`config.mk`:
```
export PLATFORM = ihp-sg13g2
export DESIGN_NAME = alu3_seq_flat
export DESIGN_NICKNAME = d
export VERILOG_FILES = /design/src/rtl/alu3_seq_if.sv /design/src/rtl/alu3_seq.sv /design/src/flat_wrapper.sv
export SDC_FILE = /design/constraint.sdc
export NUM_CORES = 1
export LEC_CHECK = 0
export ABC_AREA = 0
export ABC_CLOCK_PERIOD_IN_PS = 2800
export BUFFER_PORTS_ARGS = -buffer_cell sg13g2_buf_4
export CAP_MARGIN = 20
export CORE_MARGIN = 30
export CORE_UTILIZATION = 65
export DETAILED_ROUTE_END_ITERATION = 7
export GPL_TIMING_DRIVEN = 0
export PLACE_DENSITY = 0.86
export SYNTH_ARGS = -nofsm -noshare
export SYNTH_HDL_FRONTEND = slang
export SYNTH_SLANG_ARGS = --single-unit
```
`constraint.sdc`:
```
create_clock -name clk -period 2.8 [get_ports clk]
set_input_delay 0.28 -clock clk [delete_from_list [all_inputs] [get_ports clk]]
set_output_delay 0.28 -clock clk [all_outputs]
set_load 0.02 [all_outputs]
```
`src/rtl/alu3_seq_if.sv`:
```
`default_nettype none
// +----------------------------------------------------------------------+
// | alu3_seq_if : operand/command and result bus of the three-operand ALU |
// | Revision    : 1.0                                                    |
// +----------------------------------------------------------------------+
interface alu3_seq_if;
  logic       start;
  logic [2:0] func;
  logic [7:0] a;
  logic [7:0] b;
  logic [7:0] c;
  logic       busy;
  logic       done;
  logic [7:0] result;
  logic       carry;
  logic       zero;

  modport master (
    output start, func, a, b, c,
    input  busy, done, result, carry, zero
  );

  modport slave (
    input  start, func, a, b, c,
    output busy, done, result, carry, zero
  );
endinterface
`default_nettype wire

```
`src/rtl/alu3_seq.sv`:
```
`default_nettype none
// +----------------------------------------------------------------------+
// | alu3_seq : two-stage sequential ALU, result = (a OP b) OP c          |
// | Revision : 1.0                                                       |
// +----------------------------------------------------------------------+
module alu3_seq (
  input  wire logic clk,
  input  wire logic rst,
  alu3_seq_if.slave bus
);

  localparam logic [2:0] FUNC_ADD = 3'b000;
  localparam logic [2:0] FUNC_SUB = 3'b001;
  localparam logic [2:0] FUNC_AND = 3'b010;
  localparam logic [2:0] FUNC_OR  = 3'b011;
  localparam logic [2:0] FUNC_XOR = 3'b100;
  localparam logic [2:0] FUNC_MAX = 3'b101;
  localparam logic [2:0] FUNC_MIN = 3'b110;

  typedef enum logic [1:0] {
    IDLE = 2'd0,
    S1   = 2'd1,
    S2   = 2'd2,
    DONE = 2'd3
  } state_t;

  state_t     state_q, state_d;
  logic [2:0] func_q;
  logic [7:0] a_q, b_q, c_q;
  logic [8:0] t_q, t_d;
  logic [8:0] fin_d;
  logic [7:0] result_q;
  logic       carry_q;
  logic       zero_q;

  // Bit 8 carries the adder carry-out / subtractor borrow; zero for all other ops.
  function automatic logic [8:0] alu_op(input logic [2:0] f,
                                        input logic [7:0] x,
                                        input logic [7:0] y);
    logic [8:0] r;
    r = {1'b0, x};
    case (f)
      FUNC_ADD: r = {1'b0, x} + {1'b0, y};
      FUNC_SUB: r = {1'b0, x} - {1'b0, y};
      FUNC_AND: r = {1'b0, x & y};
      FUNC_OR:  r = {1'b0, x | y};
      FUNC_XOR: r = {1'b0, x ^ y};
      FUNC_MAX: r = {1'b0, (x > y) ? x : y};
      FUNC_MIN: r = {1'b0, (x < y) ? x : y};
      default:  r = {1'b0, x};
    endcase
    return r;
  endfunction

  always_comb begin
    state_d = state_q;
    case (state_q)
      IDLE:    if (bus.start) state_d = S1;
      S1:      state_d = S2;
      S2:      state_d = DONE;
      DONE:    state_d = IDLE;
      default: state_d = IDLE;
    endcase
  end

  always_comb begin
    t_d   = alu_op(func_q, a_q, b_q);
    fin_d = alu_op(func_q, t_q[7:0], c_q);
  end

  always_ff @(posedge clk or posedge rst) begin
    if (rst) begin
      state_q <= IDLE;
    end else begin
      state_q <= state_d;
    end
  end

  always_ff @(posedge clk or posedge rst) begin
    if (rst) begin
      func_q   <= 3'd0;
      a_q      <= 8'd0;
      b_q      <= 8'd0;
      c_q      <= 8'd0;
      t_q      <= 9'd0;
      result_q <= 8'd0;
      carry_q  <= 1'b0;
      zero_q   <= 1'b0;
    end else begin
      if (state_q == IDLE && bus.start) begin
        func_q <= bus.func;
        a_q    <= bus.a;
        b_q    <= bus.b;
        c_q    <= bus.c;
      end
      if (state_q == S1) begin
        t_q <= t_d;
      end
      if (state_q == S2) begin
        result_q <= fin_d[7:0];
        carry_q  <= t_q[8] | fin_d[8];
        zero_q   <= (fin_d[7:0] == 8'h00);
      end
    end
  end

  assign bus.busy   = (state_q == S1) || (state_q == S2);
  assign bus.done   = (state_q == DONE);
  assign bus.result = result_q;
  assign bus.carry  = carry_q;
  assign bus.zero   = zero_q;

endmodule
`default_nettype wire

```
`src/flat_wrapper.sv`:
```
// flat-port wrapper written by rule: the top's interface ports become plain ports
module alu3_seq_flat 
  (clk, rst, bus_start, bus_func, bus_a, bus_b, bus_c, bus_busy, bus_done, bus_result, bus_carry, bus_zero);
  alu3_seq_if bus_i ();
  input  wire logic clk;
  input  wire logic rst;
  input wire logic [$bits(bus_i.start)-1:0] bus_start;
  input wire logic [$bits(bus_i.func)-1:0] bus_func;
  input wire logic [$bits(bus_i.a)-1:0] bus_a;
  input wire logic [$bits(bus_i.b)-1:0] bus_b;
  input wire logic [$bits(bus_i.c)-1:0] bus_c;
  output wire logic [$bits(bus_i.busy)-1:0] bus_busy;
  output wire logic [$bits(bus_i.done)-1:0] bus_done;
  output wire logic [$bits(bus_i.result)-1:0] bus_result;
  output wire logic [$bits(bus_i.carry)-1:0] bus_carry;
  output wire logic [$bits(bus_i.zero)-1:0] bus_zero;
  assign bus_i.start = bus_start;
  assign bus_i.func = bus_func;
  assign bus_i.a = bus_a;
  assign bus_i.b = bus_b;
  assign bus_i.c = bus_c;
  assign bus_busy = bus_i.busy;
  assign bus_done = bus_i.done;
  assign bus_result = bus_i.result;
  assign bus_carry = bus_i.carry;
  assign bus_zero = bus_i.zero;
  alu3_seq u_core (.clk(clk), .rst(rst), .bus(bus_i));
endmodule
```
`ihp-sg13g2_excerpts/config.mk`:
```
# Excerpt of ihp-sg13g2/config.mk
# A value set with ?= is a default, which the design's own settings replace.
export DONT_USE_CELLS += \
sg13g2_lgcp_1 \
sg13g2_sighold \
sg13g2_slgcp_1 \
sg13g2_dfrbp_2
export IO_PLACER_V ?= Metal2
export IO_PLACER_H ?= Metal3
export CORE_MARGIN ?= 17.5
export PLACE_DENSITY ?= 0.65
export MIN_ROUTING_LAYER    ?= Metal2
export MAX_ROUTING_LAYER    ?= Metal5
```
`ihp-sg13g2_excerpts/tech.lef`:
```
# Excerpt of ihp-sg13g2/lef/sg13g2_tech.lef
LAYER Metal1
  TYPE ROUTING ;
  DIRECTION HORIZONTAL ;
  PITCH 0.42 ;
  WIDTH 0.16 ;
END Metal1
LAYER Metal2
  TYPE ROUTING ;
  DIRECTION VERTICAL ;
  PITCH 0.48 ;
  WIDTH 0.20 ;
END Metal2
LAYER Metal3
  TYPE ROUTING ;
  DIRECTION HORIZONTAL ;
  PITCH 0.42 ;
  WIDTH 0.20 ;
END Metal3
LAYER Metal4
  TYPE ROUTING ;
  DIRECTION VERTICAL ;
  PITCH 0.48 ;
  WIDTH 0.20 ;
END Metal4
LAYER Metal5
  TYPE ROUTING ;
  DIRECTION HORIZONTAL ;
  PITCH 0.42 ;
  WIDTH 0.20 ;
END Metal5
# Excerpt of ihp-sg13g2/lef/sg13g2_stdcell.lef
SITE CoreSite
  CLASS CORE ;
  SIZE 0.48 BY 3.78 ;
END CoreSite
```
`ihp-sg13g2_excerpts/setRC.tcl`:
```
# Excerpt of ihp-sg13g2/setRC.tcl
# kohm/um and pF/um, for estimates until the routed wires are extracted.
set_layer_rc -layer Metal2 -resistance 2.53519E-03 -capacitance 1.69121E-04
set_layer_rc -layer Metal3 -resistance 1.54329E-03 -capacitance 1.82832E-04
set_layer_rc -layer Metal4 -resistance 6.31424E-04 -capacitance 1.66454E-04
set_layer_rc -layer Metal5 -resistance 6.84051E-04 -capacitance 8.57431E-05
set_wire_rc -signal -resistance 2.07259E-03 -capacitance 1.73072E-04
set_wire_rc -clock -resistance 2.48603E-03 -capacitance 1.44812E-04
```
`ihp-sg13g2_excerpts/cells.lib`:
```
/* Excerpt of the cell library that the flow read, with its values unchanged. It holds, for a
   selection of cell families, the type with the most total area after synthesis (run 1). Some cells
   of the worst setup path after layout (run 1) are included. Delay tables are given for some arcs
   of that path. Everything else is left out. */
/* ihp-sg13g2/lib/sg13g2_stdcell_typ_1p20V_25C.lib */
library (sg13g2_stdcell_typ_1p20V_25C) {
  delay_model : table_lookup;
  capacitive_load_unit (1,pf);
  leakage_power_unit : "1pW";
  time_unit : "1ns";
  voltage_unit : "1V";
  nom_temperature : 25;
  nom_voltage : 1.2;
  operating_conditions (sg13g2_stdcell_typ_1p20V_25C) {
    process : 1;
    temperature : 25;
    voltage : 1.2;
  }
  lu_table_template (TIMING_DELAY_7x7ds1) {
    variable_1 : input_net_transition;
    variable_2 : total_output_net_capacitance;
  }
  cell (sg13g2_dfrbpq_1) {
    area : 48.9888;
    cell_leakage_power : 510.516;
    pin (Q) {
      direction : "output";
      function : "IQ";
      max_capacitance : 0.3;
    }
    pin (CLK) {
      direction : "input";
      capacitance : 0.00276968;
    }
    pin (D) {
      direction : "input";
      capacitance : 0.00141962;
    }
    pin (RESET_B) {
      direction : "input";
      capacitance : 0.00508666;
    }
    ff (IQ,IQN) {
      clear : "RESET_B'";
      clocked_on : "CLK";
      next_state : "D";
    }
  }
  cell (sg13g2_nand2_1) {
    area : 7.2576;
    cell_leakage_power : 81.2456;
    pin (Y) {
      direction : "output";
      function : "!(A*B)";
      max_capacitance : 0.3;
    }
    pin (A) {
      direction : "input";
      capacitance : 0.00288593;
    }
    pin (B) {
      direction : "input";
      capacitance : 0.00297812;
    }
  }
  cell (sg13g2_nand4_1) {
    area : 10.8864;
    pin (Y) {
      direction : "output";
      function : "!(A*B*C*D)";
      max_capacitance : 0.3;
      timing () {
        related_pin : "B";
        timing_sense : negative_unate;
        timing_type : combinational;
        cell_fall (TIMING_DELAY_7x7ds1) {
          index_1 ("0.0186, 0.0966, 0.174, 0.3294, 0.6408, 1.263, 2.5074");
          index_2 ("0.001, 0.0234, 0.039, 0.0648, 0.108, 0.18, 0.3");
          values ( \
            "0.0712232, 0.249198, 0.371532, 0.573904, 0.912287, 1.4768, 2.41725", \
            "0.0971045, 0.281225, 0.404159, 0.607289, 0.945852, 1.51009, 2.45048", \
            "0.115536, 0.311595, 0.435433, 0.638403, 0.97753, 1.54208, 2.48256", \
            "0.142168, 0.366828, 0.495835, 0.701153, 1.0408, 1.60588, 2.54714", \
            "0.179651, 0.458491, 0.602686, 0.821321, 1.16821, 1.73442, 2.67545", \
            "0.235331, 0.597597, 0.774187, 1.02576, 1.4034, 1.98936, 2.93715", \
            "0.322433, 0.80121, 1.02814, 1.34115, 1.78887, 2.44142, 3.4374" \
          );
        }
      }
    }
    pin (A) {
      direction : "input";
      capacitance : 0.00287103;
    }
    pin (B) {
      direction : "input";
      capacitance : 0.00301034;
    }
    pin (C) {
      direction : "input";
      capacitance : 0.00302907;
    }
    pin (D) {
      direction : "input";
      capacitance : 0.00299934;
    }
  }
  cell (sg13g2_o21ai_1) {
    area : 9.072;
    cell_leakage_power : 126.64;
    pin (Y) {
      direction : "output";
      function : "!((A1+A2)*B1)";
      max_capacitance : 0.3;
      timing () {
        related_pin : "A2";
        timing_sense : negative_unate;
        timing_type : combinational;
        cell_rise (TIMING_DELAY_7x7ds1) {
          index_1 ("0.0186, 0.0966, 0.174, 0.3294, 0.6408, 1.263, 2.5074");
          index_2 ("0.001, 0.0234, 0.039, 0.0648, 0.108, 0.18, 0.3");
          values ( \
            "0.0584838, 0.216364, 0.323736, 0.501108, 0.797254, 1.29094, 2.11355", \
            "0.0878974, 0.251992, 0.359716, 0.537206, 0.834034, 1.32767, 2.1505", \
            "0.108542, 0.286795, 0.394957, 0.572486, 0.869307, 1.3633, 2.186", \
            "0.138326, 0.351492, 0.466028, 0.646014, 0.942668, 1.43697, 2.25916", \
            "0.182284, 0.454787, 0.590403, 0.787454, 1.09313, 1.58775, 2.4096", \
            "0.246029, 0.602823, 0.773941, 1.01491, 1.36082, 1.8818, 2.7062", \
            "0.341258, 0.812032, 1.03885, 1.34698, 1.78162, 2.39048, 3.28783" \
          );
        }
      }
    }
    pin (A1) {
      direction : "input";
      capacitance : 0.00337155;
    }
    pin (A2) {
      direction : "input";
      capacitance : 0.0033406;
    }
    pin (B1) {
      direction : "input";
      capacitance : 0.00320963;
    }
  }
}
```
## Use of the excerpt's cells after synthesis (run 1)

Cells by type:

| library cell | count | area (um^2) |
|---|---|---|
| dfrbpq_1 | 48 | 2351.5 |
| o21ai_1 | 96 | 870.9 |
| nand2_1 | 84 | 609.6 |
| nand4_1 | 11 | 119.8 |
| types not in the excerpt (28) | 427 | 4228.6 |
| all cells | 666 | 8180.4 |

## Slew, load and delay along the final worst setup path (run 1)

Extracted parasitics: loads include the wires, and delays are computed at the effective capacitance, not at the whole load.

- Path kind: reg-to-reg
- Clock arrival at the launching flip-flop: 0.2324 ns

Arcs:

| library cell | pins | edge in and out | wire delay to the input (ns) | input transition (ns) | fanout | load capacitance (pF) | arc delay (ns) |
|---|---|---|---|---|---|---|---|
| dfrbpq_1 | CLK->Q | rise->fall | 0.0000 | 0.0447 | 1 | 0.0124 | 0.1947 |
| buf_8 | A->X | fall->fall | 0.0002 | 0.0464 | 2 | 0.0153 | 0.0813 |
| buf_1 | A->X | fall->fall | 0.0001 | 0.0221 | 8 | 0.0392 | 0.1443 |
| nand2b_2 | A_N->Y | fall->fall | 0.0007 | 0.1260 | 3 | 0.0142 | 0.1624 |
| a221oi_1 | B2->Y | fall->rise | 0.0001 | 0.0584 | 1 | 0.0034 | 0.1437 |
| buf_2 | A->X | rise->rise | 0.0000 | 0.1126 | 5 | 0.0249 | 0.1356 |
| o21ai_1 | A1->Y | rise->fall | 0.0004 | 0.0624 | 1 | 0.0084 | 0.0944 |
| buf_4 | A->X | fall->fall | 0.0001 | 0.0694 | 8 | 0.0332 | 0.1091 |
| and4_1 | B->X | fall->fall | 0.0007 | 0.0400 | 1 | 0.0034 | 0.0856 |
| a221oi_1 | C1->Y | fall->rise | 0.0000 | 0.0254 | 2 | 0.0114 | 0.1413 |
| nand2_1 | B->Y | rise->fall | 0.0002 | 0.2038 | 7 | 0.0407 | 0.2818 |
| a221oi_1 | A2->Y | fall->rise | 0.0012 | 0.2462 | 2 | 0.0114 | 0.2812 |
| and4_1 | C->X | rise->rise | 0.0002 | 0.2118 | 1 | 0.0082 | 0.2211 |
| nand4_1 | B->Y | rise->fall | 0.0001 | 0.0599 | 1 | 0.0042 | 0.1112 |
| o21ai_1 | A2->Y | fall->rise | 0.0000 | 0.1008 | 1 | 0.0038 | 0.1093 |

- Arrival time: 2.5334 ns
- Data required time: 2.9045 ns
- Path slack: 0.3711 ns

==> summary.txt, run 1 <==
Layout
  – Fin nets: 798
  – Share of cells above drive strength 1: 0.0914
  – Ant. Diodes: 0
  – Finished Layout Cells: 766
  – Commonest non-fill, non-tap cells in the layout: 98 x buf_1, 96 x o21ai_1, 84 x nand2_1, 56 x nor2_1, 54 x buf_4
  – Area growth, synth to finish: 13.3%
  – Fin util: 0.756
  – Commonest non-fill, non-tap cell in the layout: buf_1

Timing
  – Max_slew headroom: 0.814
  – Worst-Margin Slew: about 470 ps
  – F_max: approximately 410 MHz
  – Clk_skew: 11.4 ps
  – Max Slew Vio Count: 0
  – Max-fanout violation count: 0
  – Setup violations, final: 0
  – Final period util: 0.867
  – RSZ-0062 raised after global routing: no
  – Post-layout min period: roughly 2400 ps
  – Final hold viol count: 0
  – Sum Neg Setup Slack: 0 ps

Route
  – Wire length on Metal3: 8630 um
  – 1st-iter DRT viols: ~730
  – DR top layer: Metal5
  – Routed Wire Length: 22000 um
  – Antenna viol nets, final: 0
  – Routed length per placed instance: 28.7 um
  – DRC: 0
  – Vias/cell: 7.27
  – Total number of vias: roughly 5600
  – Metal4 routed WL: approximately 3400 um
  – Drt first pass iters: 5
  – Metal2 wire length: 9780 um

Synthesis
  – Distinct cell type count after synthesis: 32
  – Syn_nets: 696
  – Seq/Total Area, Yosys: 0.287
  – Mapped Cells: 666
  – Area share of the largest cell type after synthesis: 0.287
  – Mapped Area: just over 8000 um2
  – Syn. warnings: 1
  – Synth Flop Type: dfrbpq_1
  – Area contributors post-synth: dfrbpq_1 29%, o21ai_1 11%, nand2_1 7.5%
  – Post-synthesis register bit count: 48
  – Mean Syn Cell Area: roughly 12 um2
  – Synth area leader: dfrbpq_1

GRT
  – Pin count of the biggest net entering global routing: 9
  – Initial antenna violation count: 0
  – Grt total ovfl: 0
  – Total global-route track usage: 0.101
  – First-pass GRT wire length: between 30000 and 40000 um
  – Vias in the first global route: 5077

CTS
  – Clock Latency Late Sink: 240 ps
  – Root Driver: buf_4
  – Clock transition at path regs: 60 ps
  – Post-CTS setup buffer count: 0
  – CTS Sinks: 48
  – Post-CTS resize count: 0
  – CTS Buf Count: 9
  – Cts hold-fix bufs: 0
  – TritonCTS clock tree: done
  – H-tree depth: 3
  – Clock Path Buffers: 2

Setup path
  – Required @ worst endpoint: 2900 ps
  – Crit Path Class: reg2reg
  – CP max FO: 8
  – Critical Path End Type: flip-flop
  – Startpoint types: flip-flop
  – Worst endpoint data arrival time: 2530 ps

Placed design
  – Placed Cells: 757
  – Gpl congestion: 0.504
  – Port Buffers: 41
  – Hpwl dp: 17400 um

Outcome
  – Status: finished, final reports clean

Floorplan
  – # rows: 29
  – Die area: 29600 um2
  – Core area: 12300 um2
  – Chip height: 172 um
  – Die width: 172 um
  – Ports: 42
  – TAP cells: 0
  – Initial Utilization: 0.667

Hold path
  – Hold Path Class: in2reg

Run
  – Max Cap Violations: 0
[per-stage QoR]
stage	hold WS [ps]	area [um2]	setup slack, ps
floorplan	260	8180	934
global placement	274	8780	685
detailed placement	278	9140	440
CTS	186	9270	422
global route	171	9270	196
finish	192	9270	371
[flip-flops by register name, summed over array words and instances, names as in the netlist]
name and count:
u_core.state_q 2, u_core.t_q 9, u_core.bus.result 8, u_core.c_q 8
u_core.func_q 3, u_core.bus.carry 1, u_core.b_q 8, u_core.a_q 8
u_core.bus.zero 1
[cell families (layout without fill, tap and decap cells)]
logic type                count (synthesis)  in the layout  share of synthesized area
and+or+nand+nor                         280            280                      0.294
AOI/OAI and AO/OA                       200            200                      0.249
buffers and inverters                    94            194                     0.0849
DFF                                      48             48                      0.287
xor gates and xnor gates                 29             29                     0.0515
muxes                                    15             15                     0.0333
[critical path, cell delays in order, from the launching register on]
cell and delay [ps]:
dfrbpq_1 190, buf_8 80, buf_1 140, nand2b_2 160
a221oi_1 140, buf_2 140, o21ai_1 90, buf_4 110
and4_1 90, a221oi_1 140, nand2_1 280, a221oi_1 280
and4_1 220, nand4_1 110, o21ai_1 110
[path summary, 6_finish.rpt]
kind                                                  startpoint  depth (start not counted)                                to  slack [ps]
worst max-delay path                   u_core.t_q[0]$_DFFE_PP0P_                         14       u_core.bus.zero$_DFFE_PP0P_         370
worst min-delay path                                    bus_a[4]                          3         u_core.a_q[4]$_DFFE_PP0P_         190
worst max register to register         u_core.t_q[0]$_DFFE_PP0P_                         14       u_core.bus.zero$_DFFE_PP0P_         370
worst min register to register  u_core.bus.result[6]$_DFFE_PP0P_                          2  u_core.bus.result[6]$_DFFE_PP0P_         290
max in group asynchronous                                    rst                          6      u_core.func_q[1]$_DFFE_PP0P_        1600
min in group asynchronous                                    rst                          3     u_core.state_q[0]$_DFFE_PP0P_         390
[Yosys cell counts (17+ instances only)]
cell type and count:
a21oi_1 48, xnor2_1 17, buf_1 48, dfrbpq_1 48, nor3_1 23, a221oi_1 27, a22oi_1 19, nor2_1 56
nand2b_1 22, nand2_1 84, o21ai_1 96, inv_1 29, nand3_1 21
[per-layer routing]
| layer | vias up | global-route usage |
|---|---|---|
| Metal1 | 2564 | - |
| Metal2 | 2455 | 0.259 |
| Metal3 | 511 | 0.140 |
| Metal4 | 36 | 0.0185 |
| Metal5 | - | 0.00109 |
[cell type report]
class                      count  area (um2)
buffer                        64         530
clock buffer                   9         131
fill                         588        2990
inverter                      30         165
multi-input combinational    524        5130
sequential                    48        2350
timing repair buffer          91         958
Power of run 1 is not shown: default switching activity piles up to over one toggle a cycle in this logic, so the estimate is an artifact.
==> inputs of run 2 (changes only) <==
--- a/config.mk
+++ b/config.mk
@@ -13,7 +13,7 @@
 export CORE_UTILIZATION = 65
 export DETAILED_ROUTE_END_ITERATION = 7
 export GPL_TIMING_DRIVEN = 0
-export PLACE_DENSITY = 0.86
+export PLACE_DENSITY_LB_ADDON = 0.2
 export SYNTH_ARGS = -nofsm -noshare
 export SYNTH_HDL_FRONTEND = slang
 export SYNTH_SLANG_ARGS = --single-unit
==> run 2 against run 1 <==
Non-clock buffer count unchanged. First-iteration DRC count up 30%. Register-to-register slack about the same.
==> summary.txt, run 2 (same netlist as run 1, synthesis figures left out) <==
Outcome
  – Status: finished, final reports clean

CTS
  – CTS Sinks: 48 (unchanged)
  – Post-CTS setup buffer count: 0 (unchanged)
  – Post-CTS resize count: 0 (unchanged)
  – TritonCTS clock tree: done
  – Clock transition at path regs: 50 ps (about the same)
  – H-tree depth: 3 (unchanged)
  – Root Driver: buf_4
  – CTS Buf Count: 9 (unchanged)
  – Clock Path Buffers: 2 (unchanged)
  – Cts hold-fix bufs: 0 (unchanged)
  – Clock Latency Late Sink: 240 ps (about the same)

Route
  – DRC: 0 (unchanged)
  – Total number of vias: 5662 (+1.7%)
  – Drt first pass iters: 5 (unchanged)
  – 1st-iter DRT viols: 947 (+30%)
  – Routed length per placed instance: 29.0 um (+1.1%)
  – Routed Wire Length: 22200 um (+1.1%)
  – Antenna viol nets, final: 0 (unchanged)
  – Vias/cell: 7.39 (+1.7%)

Floorplan
  – Initial Utilization: 0.667 (unchanged)
  – Chip height: 172 um (unchanged)
  – Die width: 172 um (unchanged)
  – Ports: 42 (unchanged)
  – Die area: 29600 um2 (unchanged)
  – TAP cells: 0 (unchanged)
  – Core area: 12300 um2 (unchanged)
  – # rows: 29 (unchanged)

Timing
  – Clk_skew: 5.80 ps (-5.63 ps)
  – Setup violations, final: 0 (unchanged)
  – Final period util: 0.864 (-0.00339)
  – Worst-Margin Slew: 475 ps (+8.78 ps)
  – Max_slew headroom: 0.811 (-0.00350)
  – F_max: 413 MHz (+0.39%)
  – Final hold viol count: 0 (unchanged)
  – RSZ-0062 raised after global routing: no
  – Slack of the critical path: 381 ps (+9.50 ps)
  – Sum Neg Setup Slack: 0 ps (unchanged)
  – Max Slew Vio Count: 0 (unchanged)
  – Post-layout min period: 2420 ps (-9.50 ps)
  – Max-fanout violation count: 0 (unchanged)

Setup path
  – Path depth of the worst reg2reg path: 14 (unchanged)
  – Crit Path Class: reg2reg
  – Critical R2R Launch: u_core.t_q[0]$_DFFE_PP0P_
  – Worst endpoint data arrival time: 2530 ps (about the same)
  – Required @ worst endpoint: 2910 ps (about the same)
  – Reg2Reg Capture Point: u_core.bus.zero$_DFFE_PP0P_
  – Startpoint types: flip-flop
  – Critical Path End Type: flip-flop
  – FF-to-FF setup slack: 380 ps (about the same)
  – CP max FO: 8 (unchanged)

Hold path
  – Hold wc startpoint: bus_b[6]
  – Hold Path Class: in2reg
  – Hold endpoint: u_core.b_q[6]$_DFFE_PP0P_
  – Hold path cells: 3 (unchanged)

Layout
  – Fin nets: 798 (unchanged)
  – Commonest non-fill, non-tap cell in the layout: buf_1
  – Ant. Diodes: 0 (unchanged)
  – Share of cells above drive strength 1: 0.0914 (unchanged)
  – Biggest register: u_core.t_q
  – Largest register FFs: 9 (unchanged)
  – Commonest non-fill, non-tap cells in the layout: 98 x buf_1, 96 x o21ai_1, 84 x nand2_1, 56 x nor2_1, 54 x buf_4
  – Area growth, synth to finish: 13.3% (unchanged)

Placed design
  – Gpl congestion: 0.504 (about the same)
  – Port Buffers: 41 (unchanged)
  – Pre-CTS setup slack: 482 ps (+42.3 ps)
  – Hpwl dp: 17700 um (+1.5%)

GRT
  – Vias in the first global route: 4924 (-3.0%)
  – Initial antenna violation count: 0 (unchanged)
  – Pin count of the biggest net entering global routing: 9 (unchanged)
  – Total global-route track usage: 0.101 (-0.000135)
  – First-pass GRT wire length: 33700 um (-0.66%)
  – Grt total ovfl: 0 (unchanged)

Run
  – Max Cap Violations: 0 (unchanged)
==> run 2: cell type report <==
type	count	area (um2)
flip-flops and latches	48	2350
multi-input cells	524	5130
clock buffers	9	131
fillers	599	2990
repair buffers	91	958
plain buffers	64	530
inverters	30	165
==> run 2: through the flow <==
step | instance area (um2) | hold WS, ps | cells | utilization
5_1_grt | 9270 | 174 | 766 | 0.756
3_3_place_gp | 8780 | 275 | 707 | 0.716
6_report | 9270 | 195 | 766 | 0.756
3_5_place_dp | 9140 | 278 | 757 | 0.745
2_1_floorplan | 8180 | 260 | 666 | -
4_1_cts | 9270 | 183 | 766 | 0.756
==> run 2: worst max path at each step <==
stage / depth (start not counted) / start / to
after floorplan: 13 / u_core.t_q[0]$_DFFE_PP0P_ / u_core.bus.zero$_DFFE_PP0P_
after global routing: 14 / u_core.t_q[0]$_DFFE_PP0P_ / u_core.bus.zero$_DFFE_PP0P_
after detailed placement: 12 / u_core.t_q[0]$_DFFE_PP0P_ / u_core.bus.zero$_DFFE_PP0P_
after CTS: 14 / u_core.t_q[0]$_DFFE_PP0P_ / u_core.bus.zero$_DFFE_PP0P_
after global placement: 13 / u_core.t_q[0]$_DFFE_PP0P_ / u_core.bus.zero$_DFFE_PP0P_
final: 14 / u_core.t_q[0]$_DFFE_PP0P_ / u_core.bus.zero$_DFFE_PP0P_
==> run 2: worst max-delay path: stages, from the launching register on <==
cell	delay [ps]
dfrbpq_1	190
buf_8	80
buf_1	150
nand2b_2	170
a221oi_1	150
buf_2	140
o21ai_1	100
buf_4	120
and4_1	80
a221oi_1	140
nand2_1	270
a221oi_1	290
and4_1	220
nand4_1	110
o21ai_1	100
==> run 2: metal layers <==
metal	vias up	wire length (um)	GRT usage
Metal1	2568	-	-
Metal2	2466	10200	0.273
Metal3	590	8590	0.137
Metal4	38	3180	0.0103
Metal5	-	204	0
Power of run 2 is left out for the same reason.
==> inputs of run 3 (changes only) <==
--- a/config.mk
+++ b/config.mk
@@ -9,8 +9,10 @@
 export ABC_CLOCK_PERIOD_IN_PS = 2800
 export BUFFER_PORTS_ARGS = -buffer_cell sg13g2_buf_4
 export CAP_MARGIN = 20
+export CELL_PAD_IN_SITES_DETAIL_PLACEMENT = 0
+export CELL_PAD_IN_SITES_GLOBAL_PLACEMENT = 2
 export CORE_MARGIN = 30
-export CORE_UTILIZATION = 65
+export CORE_UTILIZATION = 41
 export DETAILED_ROUTE_END_ITERATION = 7
 export GPL_TIMING_DRIVEN = 0
 export PLACE_DENSITY_LB_ADDON = 0.2
==> run 3 against run 2 <==
Setup slack got worse by 30 ps. Die area grew 37%. Clock skew fell by 2.7 ps. Via count decreased by 7.0%. Design area increased by 0.88%. Cell count did not move. Wire length grew 9.2%. Worst hold slack improved by 59 ps. Register-to-register slack worse by 30 ps. Sequential cell count did not move. Clock-buffer cell count did not move. Sequential share of layout area shrank 0.22 points.
==> summary.txt, run 3 (same netlist as run 1, synthesis figures left out) <==
Outcome
  – Status: finished, final reports clean

GRT
  – Pin count of the biggest net entering global routing: 9 (unchanged)
  – First-pass GRT wire length: 36600 um (+8.4%)
  – Total global-route track usage: 0.0817 (-0.0191)
  – Initial antenna violation count: 0 (unchanged)
  – Vias in the first global route: 5099 (+3.6%)
  – Grt total ovfl: 0 (unchanged)

CTS
  – Clock Latency Late Sink: 180 ps (-60 ps)
  – Cts hold-fix bufs: 0 (unchanged)
  – Post-CTS resize count: 0 (unchanged)
  – H-tree depth: 3 (unchanged)
  – Clock Path Buffers: 2 (unchanged)
  – CTS Buf Count: 9 (unchanged)
  – Root Driver: buf_8
  – Clock transition at path regs: 30 ps (-20 ps)
  – TritonCTS clock tree: done
  – CTS Sinks: 48 (unchanged)
  – Post-CTS setup buffer count: 0 (unchanged)

Timing
  – Max_slew headroom: 0.802 (-0.00915)
  – Clk_skew: 3.08 ps (-2.73 ps)
  – Final hold viol count: 0 (unchanged)
  – Final period util: 0.875 (+0.0109)
  – Slack of the critical path: 350 ps (-30.4 ps)
  – Setup violations, final: 0 (unchanged)
  – Post-layout min period: 2450 ps (+30.4 ps)
  – Max-fanout violation count: 0 (unchanged)
  – Worst-Margin Slew: 497 ps (+22.9 ps)
  – RSZ-0062 raised after global routing: no
  – F_max: 408 MHz (-1.2%)
  – Max Slew Vio Count: 0 (unchanged)
  – Sum Neg Setup Slack: 0 ps (unchanged)

Layout
  – Reg area: 2350 um2 (unchanged)
  – Commonest non-fill, non-tap cells in the layout: 98 x buf_1, 96 x o21ai_1, 84 x nand2_1, 56 x nor2_1
  – Largest register FFs: 9 (unchanged)
  – Fillcell total: 1276 (+110%)
  – Biggest register: u_core.t_q
  – Area growth, synth to finish: 14.3%
  – Share of cells above drive strength 1: 0.0914 (unchanged)
  – Fin nets: 798 (unchanged)
  – Commonest non-fill, non-tap cell in the layout: buf_1
  – Ant. Diodes: 0 (unchanged)
  – Multi-input logic area: 5130 um2 (unchanged)

Floorplan
  – Initial Utilization: 0.416 (-0.251)
  – Ports: 42 (unchanged)
  – Die area: 40500 um2 (+37%)
  – # rows: 37 (+28%)
  – Core area: 19700 um2 (+60%)
  – Die width: 201 um (+17%)
  – Chip height: 201 um (+17%)
  – TAP cells: 0 (unchanged)

Route
  – Antenna viol nets, final: 0 (unchanged)
  – 1st-iter DRT viols: 374 (-61%)
  – Drt first pass iters: 5 (unchanged)
  – Wire length on Metal3: 10400 um (+21%)
  – DRC: 0 (unchanged)
  – Metal4 routed WL: 1700 um (-46%)
  – Routed length per placed instance: 31.7 um (+9.2%)
  – Total number of vias: 5263 (-7.0%)
  – Vias/cell: 6.87 (-7.0%)
  – Routed Wire Length: 24300 um (+9.2%)
  – DR top layer: Metal5
  – Metal2 wire length: 12100 um (+18%)

Run
  – Max Cap Violations: 0 (unchanged)

Setup path
  – Critical R2R Launch: u_core.t_q[0]$_DFFE_PP0P_
  – Required @ worst endpoint: 2860 ps (-50 ps)
  – CP Launch Point: u_core.t_q[0]$_DFFE_PP0P_
  – Crit Path Class: reg2reg
  – Worst path cell trace: buf_8 > buf_1 > nand2b_2 > a221oi_1 > buf_2 > o21ai_1 > buf_4 > and4_1 > a221oi_1 > nand2_1 > a221oi_1 > and4_1 > nand4_1 > o21ai_1
  – Worst endpoint data arrival time: 2500 ps (-30 ps)
  – Crit-path most repeated cell: a221oi_1
  – CP Capture Point: u_core.bus.zero$_DFFE_PP0P_
  – FF-to-FF setup slack: 350 ps (-30 ps)
  – Path depth of the worst reg2reg path: 14 (unchanged)
  – Critical Path End Type: flip-flop
  – Critical Path Slowest Stage Cell: a221oi_1
  – CP peak stage delay: 310 ps (+20 ps)
  – Reg2Reg Capture Point: u_core.bus.zero$_DFFE_PP0P_
  – Startpoint types: flip-flop
  – CP max FO: 8 (unchanged)

Hold path
  – Hold Path Class: in2reg

Placed design
  – Gpl congestion: 0.545 (+8.3%)
  – Port Buffers: 41 (unchanged)
  – Pre-CTS setup slack: 351 ps (-132 ps)
  – Hpwl dp: 19400 um (+10%)
[run 3: layout make-up]
type	count	share of cell area
Multi-Input combinational cell	524	0.549
Timing Repair Buffer	91	0.102
Inverter	30	0.0177
Buffer	64	0.0567
Clock buffer	9	0.0227
Sequential cell	48	0.251
[run 3: worst min path at each step]
stage | from | to | slack, ps | cells past startpoint
2_1_floorplan | u_core.state_q[0]$_DFFE_PP0P_ | u_core.state_q[0]$_DFFE_PP0P_ | 260 | 1
3_5_place_dp | u_core.bus.result[5]$_DFFE_PP0P_ | u_core.bus.result[5]$_DFFE_PP0P_ | 280 | 2
4_1_cts | bus_b[4] | u_core.b_q[4]$_DFFE_PP0P_ | 240 | 3
3_3_place_gp | u_core.bus.result[5]$_DFFE_PP0P_ | u_core.bus.result[5]$_DFFE_PP0P_ | 270 | 2
5_1_grt | bus_b[3] | u_core.b_q[3]$_DFFE_PP0P_ | 240 | 3
6_report | bus_b[3] | u_core.b_q[3]$_DFFE_PP0P_ | 250 | 3
[run 3: metal layers]
layer / vias up / track usage
Metal5: - / 0
Metal4: 5 / 0.00555
Metal3: 253 / 0.122
Metal2: 2436 / 0.209
Metal1: 2569 / -
[run 3: stage by stage]
step | cells | utilization | hold WS, ps | cell area (um2)
2_1_floorplan | 666 | - | 260 | 8180
3_3_place_gp | 707 | 0.446 | 274 | 8780
3_5_place_dp | 757 | 0.465 | 279 | 9140
4_1_cts | 766 | 0.475 | 238 | 9350
5_1_grt | 766 | 0.475 | 237 | 9350
6_report | 766 | 0.475 | 254 | 9350
[run 3: worst max-delay path, delay by kind of cell, from the launching register on]
kind	cells	cell delay [ps]
buffers and inverters	4	470
DFF	1	180
and+or+nand+nor	5	900
AOI/OAI and AO/OA	5	770
Power of run 3 is left out for the same reason.
